**src/rtl/hazard_forward_unit_if.sv**
```systemverilog
// ID-stage to hazard/forwarding unit bus: decoded register IDs in,
// forwarding selects, load-use stall and EX destination out.
interface hazard_forward_unit_if #(
    parameter int REG_W = 6
);
    logic             id_valid;
    logic [REG_W-1:0] id_rreg1;
    logic [REG_W-1:0] id_rreg2;
    logic [REG_W-1:0] id_wreg;
    logic             id_is_load;
    logic             flush;
    logic             stall;
    logic [1:0]       fwd_sel1;
    logic [1:0]       fwd_sel2;
    logic [REG_W-1:0] ex_wreg;

    modport master (
        output id_valid, id_rreg1, id_rreg2, id_wreg, id_is_load, flush,
        input  stall, fwd_sel1, fwd_sel2, ex_wreg
    );

    modport slave (
        input  id_valid, id_rreg1, id_rreg2, id_wreg, id_is_load, flush,
        output stall, fwd_sel1, fwd_sel2, ex_wreg
    );
endinterface

```
**src/rtl/hazard_forward_unit.sv**
```systemverilog
// Hazard detection and operand forwarding for a 5-stage MIPS pipeline.
// Tracks destination register IDs in EX/MEM/WB and produces forward
// selects (0 regfile, 1 EX, 2 MEM, 3 WB) plus the load-use stall.
// FWD_EN=0 turns every RAW hazard against EX/MEM/WB into a stall.
// Optional: define HAZARD_STALL_CNT_EN to add the 32-bit stall_cnt output.
module hazard_forward_unit #(
    parameter int REG_W  = 6,
    parameter bit FWD_EN = 1'b1
) (
    input logic                 clk,
    input logic                 rst_n,
    hazard_forward_unit_if.slave bus
`ifdef HAZARD_STALL_CNT_EN
    ,
    output logic [31:0]         stall_cnt
`endif
);

    // Only EX needs is_load: the load-use check never looks past EX.
    logic             ex_valid;
    logic [REG_W-1:0] ex_wreg_q;
    logic             ex_load;
    logic             mem_valid;
    logic [REG_W-1:0] mem_wreg;
    logic             wb_valid;
    logic [REG_W-1:0] wb_wreg;

    logic ex_m1, ex_m2, mem_m1, mem_m2, wb_m1, wb_m2;
    logic stall_int;

    function automatic logic [1:0] pick(input logic ex_m, input logic mem_m,
                                        input logic wb_m);
        if (ex_m)       return 2'd1;
        else if (mem_m) return 2'd2;
        else if (wb_m)  return 2'd3;
        else            return 2'd0;
    endfunction

    // Per-slot match against both read IDs; ID 0 never matches.
    always_comb begin
        ex_m1  = ex_valid  && (ex_wreg_q == bus.id_rreg1) && (bus.id_rreg1 != '0);
        ex_m2  = ex_valid  && (ex_wreg_q == bus.id_rreg2) && (bus.id_rreg2 != '0);
        mem_m1 = mem_valid && (mem_wreg  == bus.id_rreg1) && (bus.id_rreg1 != '0);
        mem_m2 = mem_valid && (mem_wreg  == bus.id_rreg2) && (bus.id_rreg2 != '0);
        wb_m1  = wb_valid  && (wb_wreg   == bus.id_rreg1) && (bus.id_rreg1 != '0);
        wb_m2  = wb_valid  && (wb_wreg   == bus.id_rreg2) && (bus.id_rreg2 != '0);
    end

    // Stall decision and forward selects, youngest producer wins.
    always_comb begin
        stall_int    = 1'b0;
        bus.fwd_sel1 = 2'd0;
        bus.fwd_sel2 = 2'd0;
        if (FWD_EN) begin
            stall_int = bus.id_valid && !bus.flush && ex_valid && ex_load &&
                        (ex_m1 || ex_m2);
            if (bus.id_valid) begin
                bus.fwd_sel1 = pick(ex_m1, mem_m1, wb_m1);
                bus.fwd_sel2 = pick(ex_m2, mem_m2, wb_m2);
            end
        end else begin
            stall_int = bus.id_valid && !bus.flush &&
                        (ex_m1 || ex_m2 || mem_m1 || mem_m2 || wb_m1 || wb_m2);
        end
        bus.stall   = stall_int;
        bus.ex_wreg = ex_wreg_q;
    end

    // Advance the stage slots; EX takes a bubble on stall or flush.
    always_ff @(posedge clk or negedge rst_n) begin
        if (!rst_n) begin
            ex_valid  <= 1'b0;
            ex_wreg_q <= '0;
            ex_load   <= 1'b0;
            mem_valid <= 1'b0;
            mem_wreg  <= '0;
            wb_valid  <= 1'b0;
            wb_wreg   <= '0;
        end else begin
            wb_valid  <= mem_valid;
            wb_wreg   <= mem_wreg;
            mem_valid <= ex_valid;
            mem_wreg  <= ex_wreg_q;
            if (stall_int || bus.flush) begin
                ex_valid  <= 1'b0;
                ex_wreg_q <= '0;
                ex_load   <= 1'b0;
            end else begin
                ex_valid  <= bus.id_valid && (bus.id_wreg != '0);
                ex_wreg_q <= bus.id_wreg;
                ex_load   <= bus.id_is_load;
            end
        end
    end

`ifdef HAZARD_STALL_CNT_EN
    // Count stalled cycles; flush cycles never stall so are never counted.
    always_ff @(posedge clk or negedge rst_n) begin
        if (!rst_n)         stall_cnt <= '0;
        else if (stall_int) stall_cnt <= stall_cnt + 32'd1;
    end
`endif

endmodule

```
**src/flat_wrapper.sv**
```systemverilog
// flat-port wrapper written by rule: the top's interface ports become plain ports
module hazard_forward_unit_flat 
#(
    parameter int REG_W  = 6,
    parameter bit FWD_EN = 1'b1
)
  (clk, rst_n, bus_id_valid, bus_id_rreg1, bus_id_rreg2, bus_id_wreg, bus_id_is_load, bus_flush, bus_stall, bus_fwd_sel1, bus_fwd_sel2, bus_ex_wreg);
  hazard_forward_unit_if #(.REG_W(REG_W)) bus_i ();
  input logic clk;
  input logic rst_n;
  input wire logic [$bits(bus_i.id_valid)-1:0] bus_id_valid;
  input wire logic [$bits(bus_i.id_rreg1)-1:0] bus_id_rreg1;
  input wire logic [$bits(bus_i.id_rreg2)-1:0] bus_id_rreg2;
  input wire logic [$bits(bus_i.id_wreg)-1:0] bus_id_wreg;
  input wire logic [$bits(bus_i.id_is_load)-1:0] bus_id_is_load;
  input wire logic [$bits(bus_i.flush)-1:0] bus_flush;
  output wire logic [$bits(bus_i.stall)-1:0] bus_stall;
  output wire logic [$bits(bus_i.fwd_sel1)-1:0] bus_fwd_sel1;
  output wire logic [$bits(bus_i.fwd_sel2)-1:0] bus_fwd_sel2;
  output wire logic [$bits(bus_i.ex_wreg)-1:0] bus_ex_wreg;
  assign bus_i.id_valid = bus_id_valid;
  assign bus_i.id_rreg1 = bus_id_rreg1;
  assign bus_i.id_rreg2 = bus_id_rreg2;
  assign bus_i.id_wreg = bus_id_wreg;
  assign bus_i.id_is_load = bus_id_is_load;
  assign bus_i.flush = bus_flush;
  assign bus_stall = bus_i.stall;
  assign bus_fwd_sel1 = bus_i.fwd_sel1;
  assign bus_fwd_sel2 = bus_i.fwd_sel2;
  assign bus_ex_wreg = bus_i.ex_wreg;
  hazard_forward_unit #(.REG_W(REG_W), .FWD_EN(FWD_EN)) u_core (.clk(clk), .rst_n(rst_n), .bus(bus_i));
endmodule
```
**config.mk**
```make
export PLATFORM = asap7
export DESIGN_NAME = hazard_forward_unit_flat
export DESIGN_NICKNAME = d
export VERILOG_FILES = /design/src/rtl/hazard_forward_unit_if.sv /design/src/rtl/hazard_forward_unit.sv /design/src/flat_wrapper.sv
export SDC_FILE = /design/constraint.sdc
export NUM_CORES = 1
export LEC_CHECK = 0
export BUFFER_PORTS_ARGS = -buffer_cell BUFx3_ASAP7_75t_R
export CAP_MARGIN = 25
export CORE_ASPECT_RATIO = 0.6
export CORE_UTILIZATION = 35
export CORNER = WC
export DETAILED_ROUTE_END_ITERATION = 12
export PLACE_DENSITY = 0.54
export SKIP_LAST_GASP = 1
export SLEW_MARGIN = 20
export SYNTH_ARGS = -nofsm -noshare
export SYNTH_HDL_FRONTEND = slang
export SYNTH_SLANG_ARGS = --single-unit
```
**constraint.sdc**
```tcl
# times in ps, capacitances in fF
create_clock -name clk -period 423 [get_ports clk]
set_input_delay 42.3 -clock clk [delete_from_list [all_inputs] [get_ports clk]]
set_output_delay 42.3 -clock clk [all_outputs]
set_load 1 [all_outputs]
```
# After elaboration in Yosys (flattened, before gate mapping)
# Cells that the tools add are included.
[totals] regBits=22 output_inout_bits=11 elab_cells=47
[op_classes] eq_ne=6 mux=11 reduce_logical=23
[op_table] operator="== test 6 bit" n=6
[op_table] operator="nonzero test 6 bit" n=3
[op_table] operator="logical AND 1 bit" n=17
[op_table] operator="two-way mux 2 bit" n=8
[op_table] operator="two-way mux 6 bit" n=1
[op_table] operator="logical OR 1 bit" n=2
[op_table] operator="two-way mux 1 bit" n=2
[op_table] operator="logical NOT 1 bit" n=1

# Depth between registers and ports, before layout
# Gate-level depths: netlist (run 1).
[logic_depth] ltp_word=7 depth_mapped=6

# Least setup slack after synthesis (run 1)
# OpenSTA, ideal clock, no wires.
[synth_timing] path_kind="register to output" start="reg u_core.mem_wreg[5]" end="out bus_fwd_sel2[1]" t_arrival_ps=325.3 required_time_ps=380.7 setup_slack_ps=55.4 stages_incl_launch_ff=6 path_buffers=1 path_cell_list="DFFASRHQNx1 XOR2x2 AND4x1 AND5x1 OA211x2 BUFx6f"
[synth_between] elab_chain_cells=6
[synth_lines] item="start: declaration" line="hazard_forward_unit.sv:24" rtl="logic [REG_W-1:0] mem_wreg;"
[synth_lines] item="start signal: assignment" line="hazard_forward_unit.sv:83" rtl="mem_wreg <= ex_wreg_q;"
[synth_lines] item="== test 6 bit" line="hazard_forward_unit.sv:44" rtl="mem_m2 = mem_valid && (mem_wreg == bus.id_rreg2) && (bus.id_rreg2 != '0);"
[synth_lines] item="logical AND 1 bit (2 in series)" line="hazard_forward_unit.sv:44"
[synth_lines] item="two-way mux 2 bit" line="hazard_forward_unit.sv:34" rtl="else if (mem_m) return 2'd2;"
[synth_lines] item="two-way mux 2 bit" line="hazard_forward_unit.sv:33" rtl="if (ex_m) return 2'd1;"
[synth_lines] item="two-way mux 2 bit" line="hazard_forward_unit.sv:57" rtl="if (bus.id_valid) begin"
[synth_lines] item="end: declaration" line="flat_wrapper.sv:19" rtl="output wire logic [$bits(bus_i.fwd_sel2)-1:0] bus_fwd_sel2;"
# No other way between the ends.

# Final worst setup path (run 1)
[layout_timing] start="reg u_core.mem_wreg[1]" end="out bus_fwd_sel2[0]"
# Same word-level chain as after synthesis.

==> flow_metrics.tcl, run 1 <==
set metrics [dict create \
    synth_cells 125 \
    total_power_mw 0.0871 \
    async_reset_ff_frac 1.00 \
    worst_slack_ps -46.7 \
    rsz0062_at_grt "true" \
    cts_buffers 3 \
    synth.distinct_cells 24 \
    r2r-start "u_core.bus.ex_wreg[1]" \
    synth-seq-cells 22 \
    dpl-instance-area_um2 24.9 \
    period_needed_ps 470 \
    cp_data_arrival_time_ps 427 \
    clkLatencyLatePin_ps 68 \
    tns_ps -186 \
    synth-main-ff-cell "DFFASRHQNx1" \
    tritoncts "done" \
    yosysWarnings 1 \
    hp-start "bus_flush" \
    syn_avg_cell_area_um2 0.160 \
    status "complete, but fails checks" \
    cp_max_fo 3 \
    gp_congestion 0.538 \
    syn2layout_area_growth_pct 33.3 \
    place_hpwl_um 339 \
    cpMaxStageDelayCell "DFFASRHQNx1" \
    slowest_delay_ps 120 \
    cp-end-kind "primary output" \
    vias_per_cell 5.57 \
    ir_worst_vdd_mv 1.09 \
    grt_overflow 0 \
    skew_ps 3.83 \
    drv_slew 0 \
    hold_path.class "input port to flop" \
    finalCritPeriodShare 1.11 \
    firstDrtPassIters 3 \
    grtUsagem4 0.0193 \
    synth_area_um2 20.1 \
    layout_commonest_cell "BUFx3" \
    io_pins 34 \
    cap_violations 0 \
    core-area_um2 55.1 \
    p_leak_nw 265 \
    grt_pass1_wl_um 641 \
    grt_pass1_vias 1440 \
    wl_m3_um 181 \
    final_area_um2 26.7 \
    die_w_um 11.8 \
    drt_iter0_markers 32 \
    crit_type "flop to primary output" \
    rows 21 \
    cp_cell_sequence "XOR2x2 > AND4x1 > AND5x1 > OR4x1 > AOI21x1 > BUFx3" \
    hold_violations 0 \
    dp_cells 219 \
    grt-busiest-layer "M2" \
    fin_nets 225 \
    crit_path_start "u_core.mem_wreg[1]" \
    start_util 0.364 \
    start_kind "flop" \
    final_cell_count_no_fill 242 \
    grt_usage 0.0560 \
    wl_m2_um 166 \
    violations "negative setup slack" \
    m4_length_um 24 \
    post-route-util 0.485 \
    die_y_um 7.86 \
    slew_headroom 0.536 \
    drive_gt1_frac 0.555 \
    route.detailed.drc 0 \
    max_freq_mhz 2130 \
    cts.sinks 22 \
    vias 1347 \
    ant_nets 0 \
    cts-root-buf "BUFx2" \
    htree_levels 1 \
    grtUsagem2 0.124 \
    io_buffers 33 \
    grt_max_degree 23 \
    ys_seq_area_frac 0.416 \
    clk_pin_slew_ps 57 \
    wl_per_cell_um 1.61 \
    critPathTopFamily "simple AND/OR/NAND/NOR gates" \
    die_area_um2 92.6 \
    worst_slew_pin_slew_ps 148 \
    n_antenna_cell 0 \
    worstPathRequired_ps 381 \
    final_cell_mix "35 x BUFx3, 31 x XOR2x2, 22 x DFFASRHQNx1, 22 x TIEHIx1, 21 x BUFx2" \
    wl_um 390 \
    grt_util_m3 0.114 \
    clk_path_buf_depth 2 \
    path_buf_inv 1 \
    powerDensity_nw_per_um2 3260 \
    finalSetupViolations 5 \
]
flip-flops by register name, summed over array words and instances (netlist names):
| register | cells |
|---|---|
| u_core.bus.ex_wreg | 6 |
| u_core.mem_wreg | 6 |
| u_core.wb_valid | 1 |
| u_core.ex_load | 1 |
| u_core.ex_valid | 1 |
| u_core.wb_wreg | 6 |
| u_core.mem_valid | 1 |
synthesized netlist by cell type (2+ instances only):
| cell type | n | area (um2) |
|---|---|---|
| AND3x1 | 4 | 0.350 |
| OA211x2 | 3 | 0.350 |
| XNOR2x2 | 3 | 0.481 |
| NAND2x1 | 4 | 0.350 |
| XOR2x2 | 31 | 4.97 |
| OR2x2 | 3 | 0.262 |
| OR4x1 | 5 | 0.510 |
| AND4x1 | 7 | 0.714 |
| NOR3x1 | 2 | 0.321 |
| AOI21x1 | 4 | 0.467 |
| AND2x2 | 7 | 0.612 |
| INVx1 | 18 | 0.787 |
| NAND3x1 | 2 | 0.321 |
| DFFASRHQNx1 | 22 | 8.34 |
per-layer routing:
| metal | up-vias | share of wire |
|---|---|---|
| M6 | 0 | 0 |
| M1 | 534 | - |
| M5 | 0 | 0.044 |
| M3 | 55 | 0.46 |
| M2 | 741 | 0.43 |
| M4 | 17 | 0.062 |
| M7 | - | 0 |
worst register-to-register path: cells and delay by family (launching register included):
family | cells | stage delay [ps]
DFF | 1 | 121
and+or+nand+nor | 3 | 116
AOI/OAI and AO/OA | 2 | 115
buffers and inverters | 1 | 33
where the power goes:
part	total [mW]	switching (mW)	internal (mW)
combinational	0.0293	0.0117	0.0174
sequential	0.0382	0.00224	0.0359
clock	0.0195	0.0138	0.00577
stage by stage:
stage	hold slack, ps	worst slack [ps]
floorplan	14.1	55.4
global placement	59.0	30.3
detailed placement	59.8	29.0
CTS	9.03	-52.8
global route	10.4	-62.8
finish	11.8	-46.7
repair_timing:
| item | in CTS | in global routing |
|---|---|---|
| endpoints found under the hold margin | 30 | 0 |
| gates resized for setup | 2 | 2 |
| endpoints found under the setup margin | 5 | 5 |
| pin swaps | 20 | 11 |
| setup buffers | 9 | 1 |
| hold buffers | 10 | 0 |
worst paths after layout:
path	end	slack, ps	cells after the start
worst min-delay path	u_core.ex_valid	12	3
worst max register to register	u_core.ex_valid	18	6
max in group asynchronous	u_core.bus.ex_wreg[2]	352	3
worst min register to register	u_core.wb_valid	76	1
worst max-delay path	bus_fwd_sel2[0]	-47	6
min in group asynchronous	u_core.wb_wreg[5]	26	3
cells by family after synthesis:
group / synth area share
flops: 0.416
compound gates: 0.0480
simple gates: 0.212
other cells: 0.00218
xor+xnor: 0.272
buf+inv: 0.0501
area by class of cell:
type                       instances  area (um2)
fill                             284        28.4
multi-input combinational         82        10.8
sequential                        22        8.34
timing repair buffer              53        4.37
tap                               42        1.22
tie                               22       0.962
inverter                          18       0.787
clock buffer                       3       0.219
(Power assumes the default switching activity.)
==> run 2, diff against run 1 <==
--- a/config.mk
+++ b/config.mk
@@ -7,7 +7,6 @@
 export LEC_CHECK = 0
 export BUFFER_PORTS_ARGS = -buffer_cell BUFx3_ASAP7_75t_R
 export CAP_MARGIN = 25
-export CORE_ASPECT_RATIO = 0.6
 export CORE_UTILIZATION = 35
 export CORNER = WC
 export DETAILED_ROUTE_END_ITERATION = 12
==> run 2 against run 1 <==
  * The flow still finishes with violations (negative setup slack)
  * Setup slack got worse by 4.7 ps
  * Via count decreased by 0.89%
  * Sequential power about the same
  * First-iteration DRC count increased by 13%
  * Largest power group unchanged
  * Count of clock-buffer cells in the layout unchanged
  * Sequential share of layout area decreased by 0.068 points
  * Clock power increased by 9%
  * Critical path depth unchanged
  * Combinational power decreased by 1%
  * Wire length increased by 3.8%
  * Largest cell class unchanged
  * Global-route usage increased by 0.34 points
  * Non-clock buffer count decreased by 3
==> flow_metrics.tcl, run 2 (synthesis gave the netlist of run 1 again) <==
set metrics [dict create \
    status "complete, but fails checks" \
    violations "negative setup slack" \
    grt_max_degree 23 \
    rows 27 \
    slew_headroom 0.553 \
    cp_data_arrival_time_ps 432 \
    cpMaxStageDelayCell "DFFASRHQNx1" \
    clk_pin_slew_ps 60 \
    hold_violations 0 \
    timing.critical_path.to "bus_fwd_sel2[0]" \
    start_kind "flop" \
    core-area_um2 54.7 \
    path_buf_inv 1 \
    finalSetupViolations 5 \
    io_buffers 33 \
    wl_per_cell_um 1.61 \
    skew_ps 7.47 \
    drt_iter0_markers 36 \
    clkLatencyLatePin_ps 72 \
    crit_path_start "u_core.mem_wreg[5]" \
    reg2reg_slack_ps 21 \
    period_needed_ps 474 \
    critPathTopFamily "simple AND/OR/NAND/NOR gates" \
    cts-root-buf "BUFx2" \
    firstDrtPassIters 3 \
    vias 1335 \
    multi_input_area_um2 10.7 \
    io_pins 34 \
    vias_per_cell 5.30 \
    n_antenna_cell 0 \
    finalCritPeriodShare 1.12 \
    final_cell_count_no_fill 252 \
    final_cell_mix "34 x BUFx3, 31 x XOR2x2, 22 x DFFASRHQNx1, 22 x TIEHIx1, 19 x BUFx2" \
    crit_type "flop to primary output" \
    layout_commonest_cell "BUFx3" \
    dp_cells 232 \
    grt_pass1_wl_um 664 \
    clk_path_buf_depth 2 \
    rsz0062_at_grt "true" \
    r2r-start "u_core.bus.ex_wreg[2]" \
    slowest_delay_ps 120 \
    cp-end-kind "primary output" \
    hold_path.class "input port to flop" \
    path_depth 6 \
    die_y_um 9.57 \
    start_util 0.367 \
    max_freq_mhz 2110 \
    grt_overflow 0 \
    drv_slew 0 \
    r2r_end "u_core.bus.ex_wreg[4]" \
    die_area_um2 91.6 \
    syn2layout_area_growth_pct 33.6 \
    p_leak_nw 261 \
    r2r_cells 6 \
    fillers 301 \
    place_hpwl_um 344 \
    htree_levels 1 \
    worst_slack_ps -51.4 \
    grt_usage 0.0594 \
    wl_um 405 \
    cts.sinks 22 \
    powerDensity_nw_per_um2 3300 \
    drive_gt1_frac 0.545 \
    cts_buffers 3 \
    tritoncts "done" \
    gp_congestion 0.559 \
    dp_slack_ps 28.9 \
    final_area_um2 26.8 \
    cap_violations 0 \
    worstPathRequired_ps 381 \
    dpl-instance-area_um2 25.3 \
    ant_nets 0 \
    die_w_um 9.57 \
    grt_pass1_vias 1399 \
    worst_slew_pin_slew_ps 143 \
    seqCellArea_um2 8.34 \
    fin_nets 222 \
    ir_worst_vdd_mv 0.851 \
    cp_cell_sequence "XOR2x2 > AND4x1 > AND5x1 > OR4x1 > AOI21x1 > BUFx3" \
    cp_max_fo 3 \
    route.detailed.drc 0 \
]
-- run 2: cell count changes in the layout (fill, tap and decap cells not counted), sizes merged --
cell and change:
BUF -3, INV +1
-- run 2: power by group --
part           switching [mW]  total [mW]  internal (mW)
clock                  0.0147      0.0213        0.00658
combinational          0.0116      0.0289         0.0172
sequential            0.00233      0.0383         0.0359
total                  0.0286      0.0886         0.0597
-- run 2: tightest hold or removal path, delay by kind of cell --
family	cells	cell delay, ps
simple gates	2	49
buf+inv	1	22
-- run 2: cell type report --
cell class,instances,area share
Tap cell,54,0.0588
Tie cell,22,0.0359
Clock inverter,1,0.00272
Multi-Input combinational cell,82,0.399
Sequential cell,22,0.311
Inverter,18,0.0294
Timing Repair Buffer,50,0.155
Clock buffer,3,0.00816
-- run 2: layer usage --
layer	vias up	routed length, um	GRT usage
M3	63	203	0.126
M4	16	30	0.0170
M5	0	16	0.0221
M7	-	0	0
M2	727	155	0.123
M1	529	-	-
M6	0	0	0
-- run 2: through the flow --
step	util	hold WS (ps)	total power, mW	setup TNS [ps]
final	0.490	6.74	0.0886	-220
after CTS	0.488	5.82	0.0891	-230
after global routing	0.490	3.51	0.0926	-306
after floorplan	-	14.1	0.0569	0
after global placement	0.462	57.9	0.0664	0
after detailed placement	0.462	59.7	0.0666	0
-- run 2: what timing repair did --
item                       CTS  global route
pin swaps                   18             1
setup buffers                5             1
hold buffers                10             0
hold endpoints to repair    30             0
setup endpoints to repair    5             5
gates resized for setup      2             0
-- run 2: worst min path at each step --
stage                          from               endpoint  slack [ps]  cells past startpoint
after CTS                 bus_flush        u_core.ex_valid           6                      3
after floorplan               rst_n  u_core.bus.ex_wreg[0]          14                      0
final                     bus_flush        u_core.ex_valid           7                      3
after global placement        rst_n  u_core.bus.ex_wreg[0]          58                      1
after global routing      bus_flush        u_core.ex_valid           4                      3
after detailed placement      rst_n     u_core.mem_wreg[2]          60                      1
==> run 3, diff against run 2 <==
--- a/config.mk
+++ b/config.mk
@@ -10,7 +10,7 @@
 export CORE_UTILIZATION = 35
 export CORNER = WC
 export DETAILED_ROUTE_END_ITERATION = 12
-export PLACE_DENSITY = 0.54
+export PLACE_DENSITY = 0.69
 export SKIP_LAST_GASP = 1
 export SLEW_MARGIN = 20
 export SYNTH_ARGS = -nofsm -noshare
==> constraint.sdc (replaced) <==
# times in ps, capacitances in fF
create_clock -name clk -period 423 [get_ports clk]
set_input_delay 42.3 -clock clk [delete_from_list [all_inputs] [get_ports clk]]
set_output_delay 42.3 -clock clk [all_outputs]
set_load 0.5 [all_outputs]
==> run 3 against run 2 <==
  * The run still ends with negative setup slack unresolved
  * Count of clock-buffer cells in the layout unchanged
  * Clock skew fell by 0.76 ps
  * Sequential power about the same
  * Non-clock buffer count increased by 4
  * Register-to-register slack barely moved
  * Sequential share of layout area fell by 0.32 points
  * Critical endpoint is now bus_stall
  * Largest power group unchanged
==> flow_metrics.tcl, run 3 (synthesis gave the netlist of run 1 again) <==
set metrics [dict create \
    status "complete, but fails checks" \
    violations "negative setup slack" \
    rows 27 \
    hold_path.class "input port to flop" \
    wl_um 389 \
    fin_nets 226 \
    cpMaxStageDelayCell "DFFASRHQNx1" \
    start_util 0.367 \
    vias_per_cell 5.22 \
    syn2layout_area_growth_pct 35.0 \
    crit_type "flop to primary output" \
    die_w_um 9.57 \
    io_buffers 33 \
    final_cell_count_no_fill 256 \
    post-route-util 0.495 \
    worst_slack_ps -44.4 \
    ant_nets 0 \
    clkLatencyLatePin_ps 72 \
    vias 1337 \
    p_leak_nw 264 \
    cp_data_arrival_time_ps 425 \
    max_freq_mhz 2140 \
    combPwrFrac 0.327 \
    cp_cell_sequence "XOR2x2 > AND4x1 > AND4x2 > OR2x2 > BUFx3" \
    p_clk_frac 0.242 \
    dp_cells 231 \
    critPathTopFamily "simple AND/OR/NAND/NOR gates" \
    grt_usage 0.0582 \
    drv_slew 0 \
    core-area_um2 54.7 \
    cap_violations 0 \
    worstPathRequired_ps 381 \
    grt_pass1_wl_um 662 \
    grt_overflow 0 \
    dpl-instance-area_um2 25.2 \
    cts-root-buf "BUFx2" \
    tns_ps -200 \
    grt_pass1_vias 1421 \
    intPower_mw 0.0600 \
    firstDrtPassIters 3 \
    cp_max_fo 3 \
    seqPwrFrac 0.431 \
    drive_gt1_frac 0.550 \
    htree_levels 1 \
    powerDensity_nw_per_um2 3280 \
    place_hpwl_um 324 \
    io_pins 34 \
    ir_worst_vdd_mv 0.916 \
    total_power_mw 0.0887 \
    rsz0062_at_grt "true" \
    tritoncts "done" \
    drt_iter0_markers 21 \
    final_area_um2 27.1 \
    seqCellArea_um2 8.34 \
    cts_buffers 3 \
    n_antenna_cell 0 \
    grt-busiest-layer "M2" \
    worst_hold_slack_ps 5.98 \
    finalSetupViolations 5 \
    slowest_delay_ps 123 \
    gp_congestion 0.555 \
    hold_violations 0 \
    cts.sinks 22 \
    die_area_um2 91.6 \
    skew_ps 6.71 \
    slew_headroom 0.554 \
    final_cell_mix "34 x BUFx3, 31 x XOR2x2, 23 x BUFx2" \
    worst_slew_pin_slew_ps 143 \
    route.detailed.drc 0 \
    period_needed_ps 467 \
    clk_pin_slew_ps 59 \
    start_kind "flop" \
    fillers 286 \
    grt_max_degree 23 \
    layout_commonest_cell "BUFx3" \
    cp-end-kind "primary output" \
    grtUsagem4 0.0184 \
    path_buf_inv 1 \
    clk_path_buf_depth 2 \
    switchingPower_mw 0.0285 \
    dp_slack_ps 28.6 \
    multi_input_area_um2 10.7 \
    wl_per_cell_um 1.52 \
    finalCritPeriodShare 1.11 \
    grt_util_m3 0.123 \
    sw_frac_of_total 0.321 \
    grtUsagem2 0.124 \
    die_y_um 9.57 \
]
run 3: changes by cell type in the layout (fill, tap and decap cells not counted):
cell / delta
BUFx2: +4
AND3x1: +1
AND3x2: -1
run 3: cell type report:
class,count,share of cell area
Sequential cell,22,0.308
Timing Repair Buffer,54,0.164
Multi-Input combinational cell,82,0.395
Tap cell,54,0.0582
Inverter,18,0.0291
Tie cell,22,0.0355
Clock buffer,3,0.00808
Clock inverter,1,0.00269
run 3: power by group through the flow:
| stage | registers (mW) | logic, mW | clock network [mW] |
|---|---|---|---|
| floorplan | 0.0391 | 0.0176 | 0 |
| global placement | 0.0395 | 0.0263 | 0 |
| detailed placement | 0.0395 | 0.0265 | 0 |
| CTS | 0.0383 | 0.0286 | 0.0218 |
| global route | 0.0385 | 0.0305 | 0.0240 |
| finish | 0.0383 | 0.0290 | 0.0215 |
run 3: routing by layer:
layer / part of all wire / wire length, um
M7: 0 / 0
M6: 0 / 0
M5: 0.031 / 12
M4: 0.075 / 29
M3: 0.50 / 195
M2: 0.39 / 151
run 3: timing repair:
action	CTS	global route
pin swaps	22	11
endpoints found under the setup margin	5	5
setup buffers	8	3
resized for setup	1	1
endpoints found under the hold margin	30	0
hold buffers	10	0
run 3: worst paths after layout:
check,cells past startpoint,to,slack (ps),startpoint
max,5,bus_stall,-44,u_core.bus.ex_wreg[4]
min,3,u_core.ex_valid,6,bus_flush
max reg2reg,6,u_core.bus.ex_wreg[5],22,u_core.bus.ex_wreg[4]
min reg2reg,1,u_core.wb_valid,74,u_core.mem_valid
max in group asynchronous,3,u_core.wb_wreg[1],359,rst_n
min in group asynchronous,3,u_core.bus.ex_wreg[5],24,rst_n
run 3: worst min-delay path, delay by kind of cell:
kind | cells | cell delay, ps
simple gates | 2 | 48
buf+inv | 1 | 21
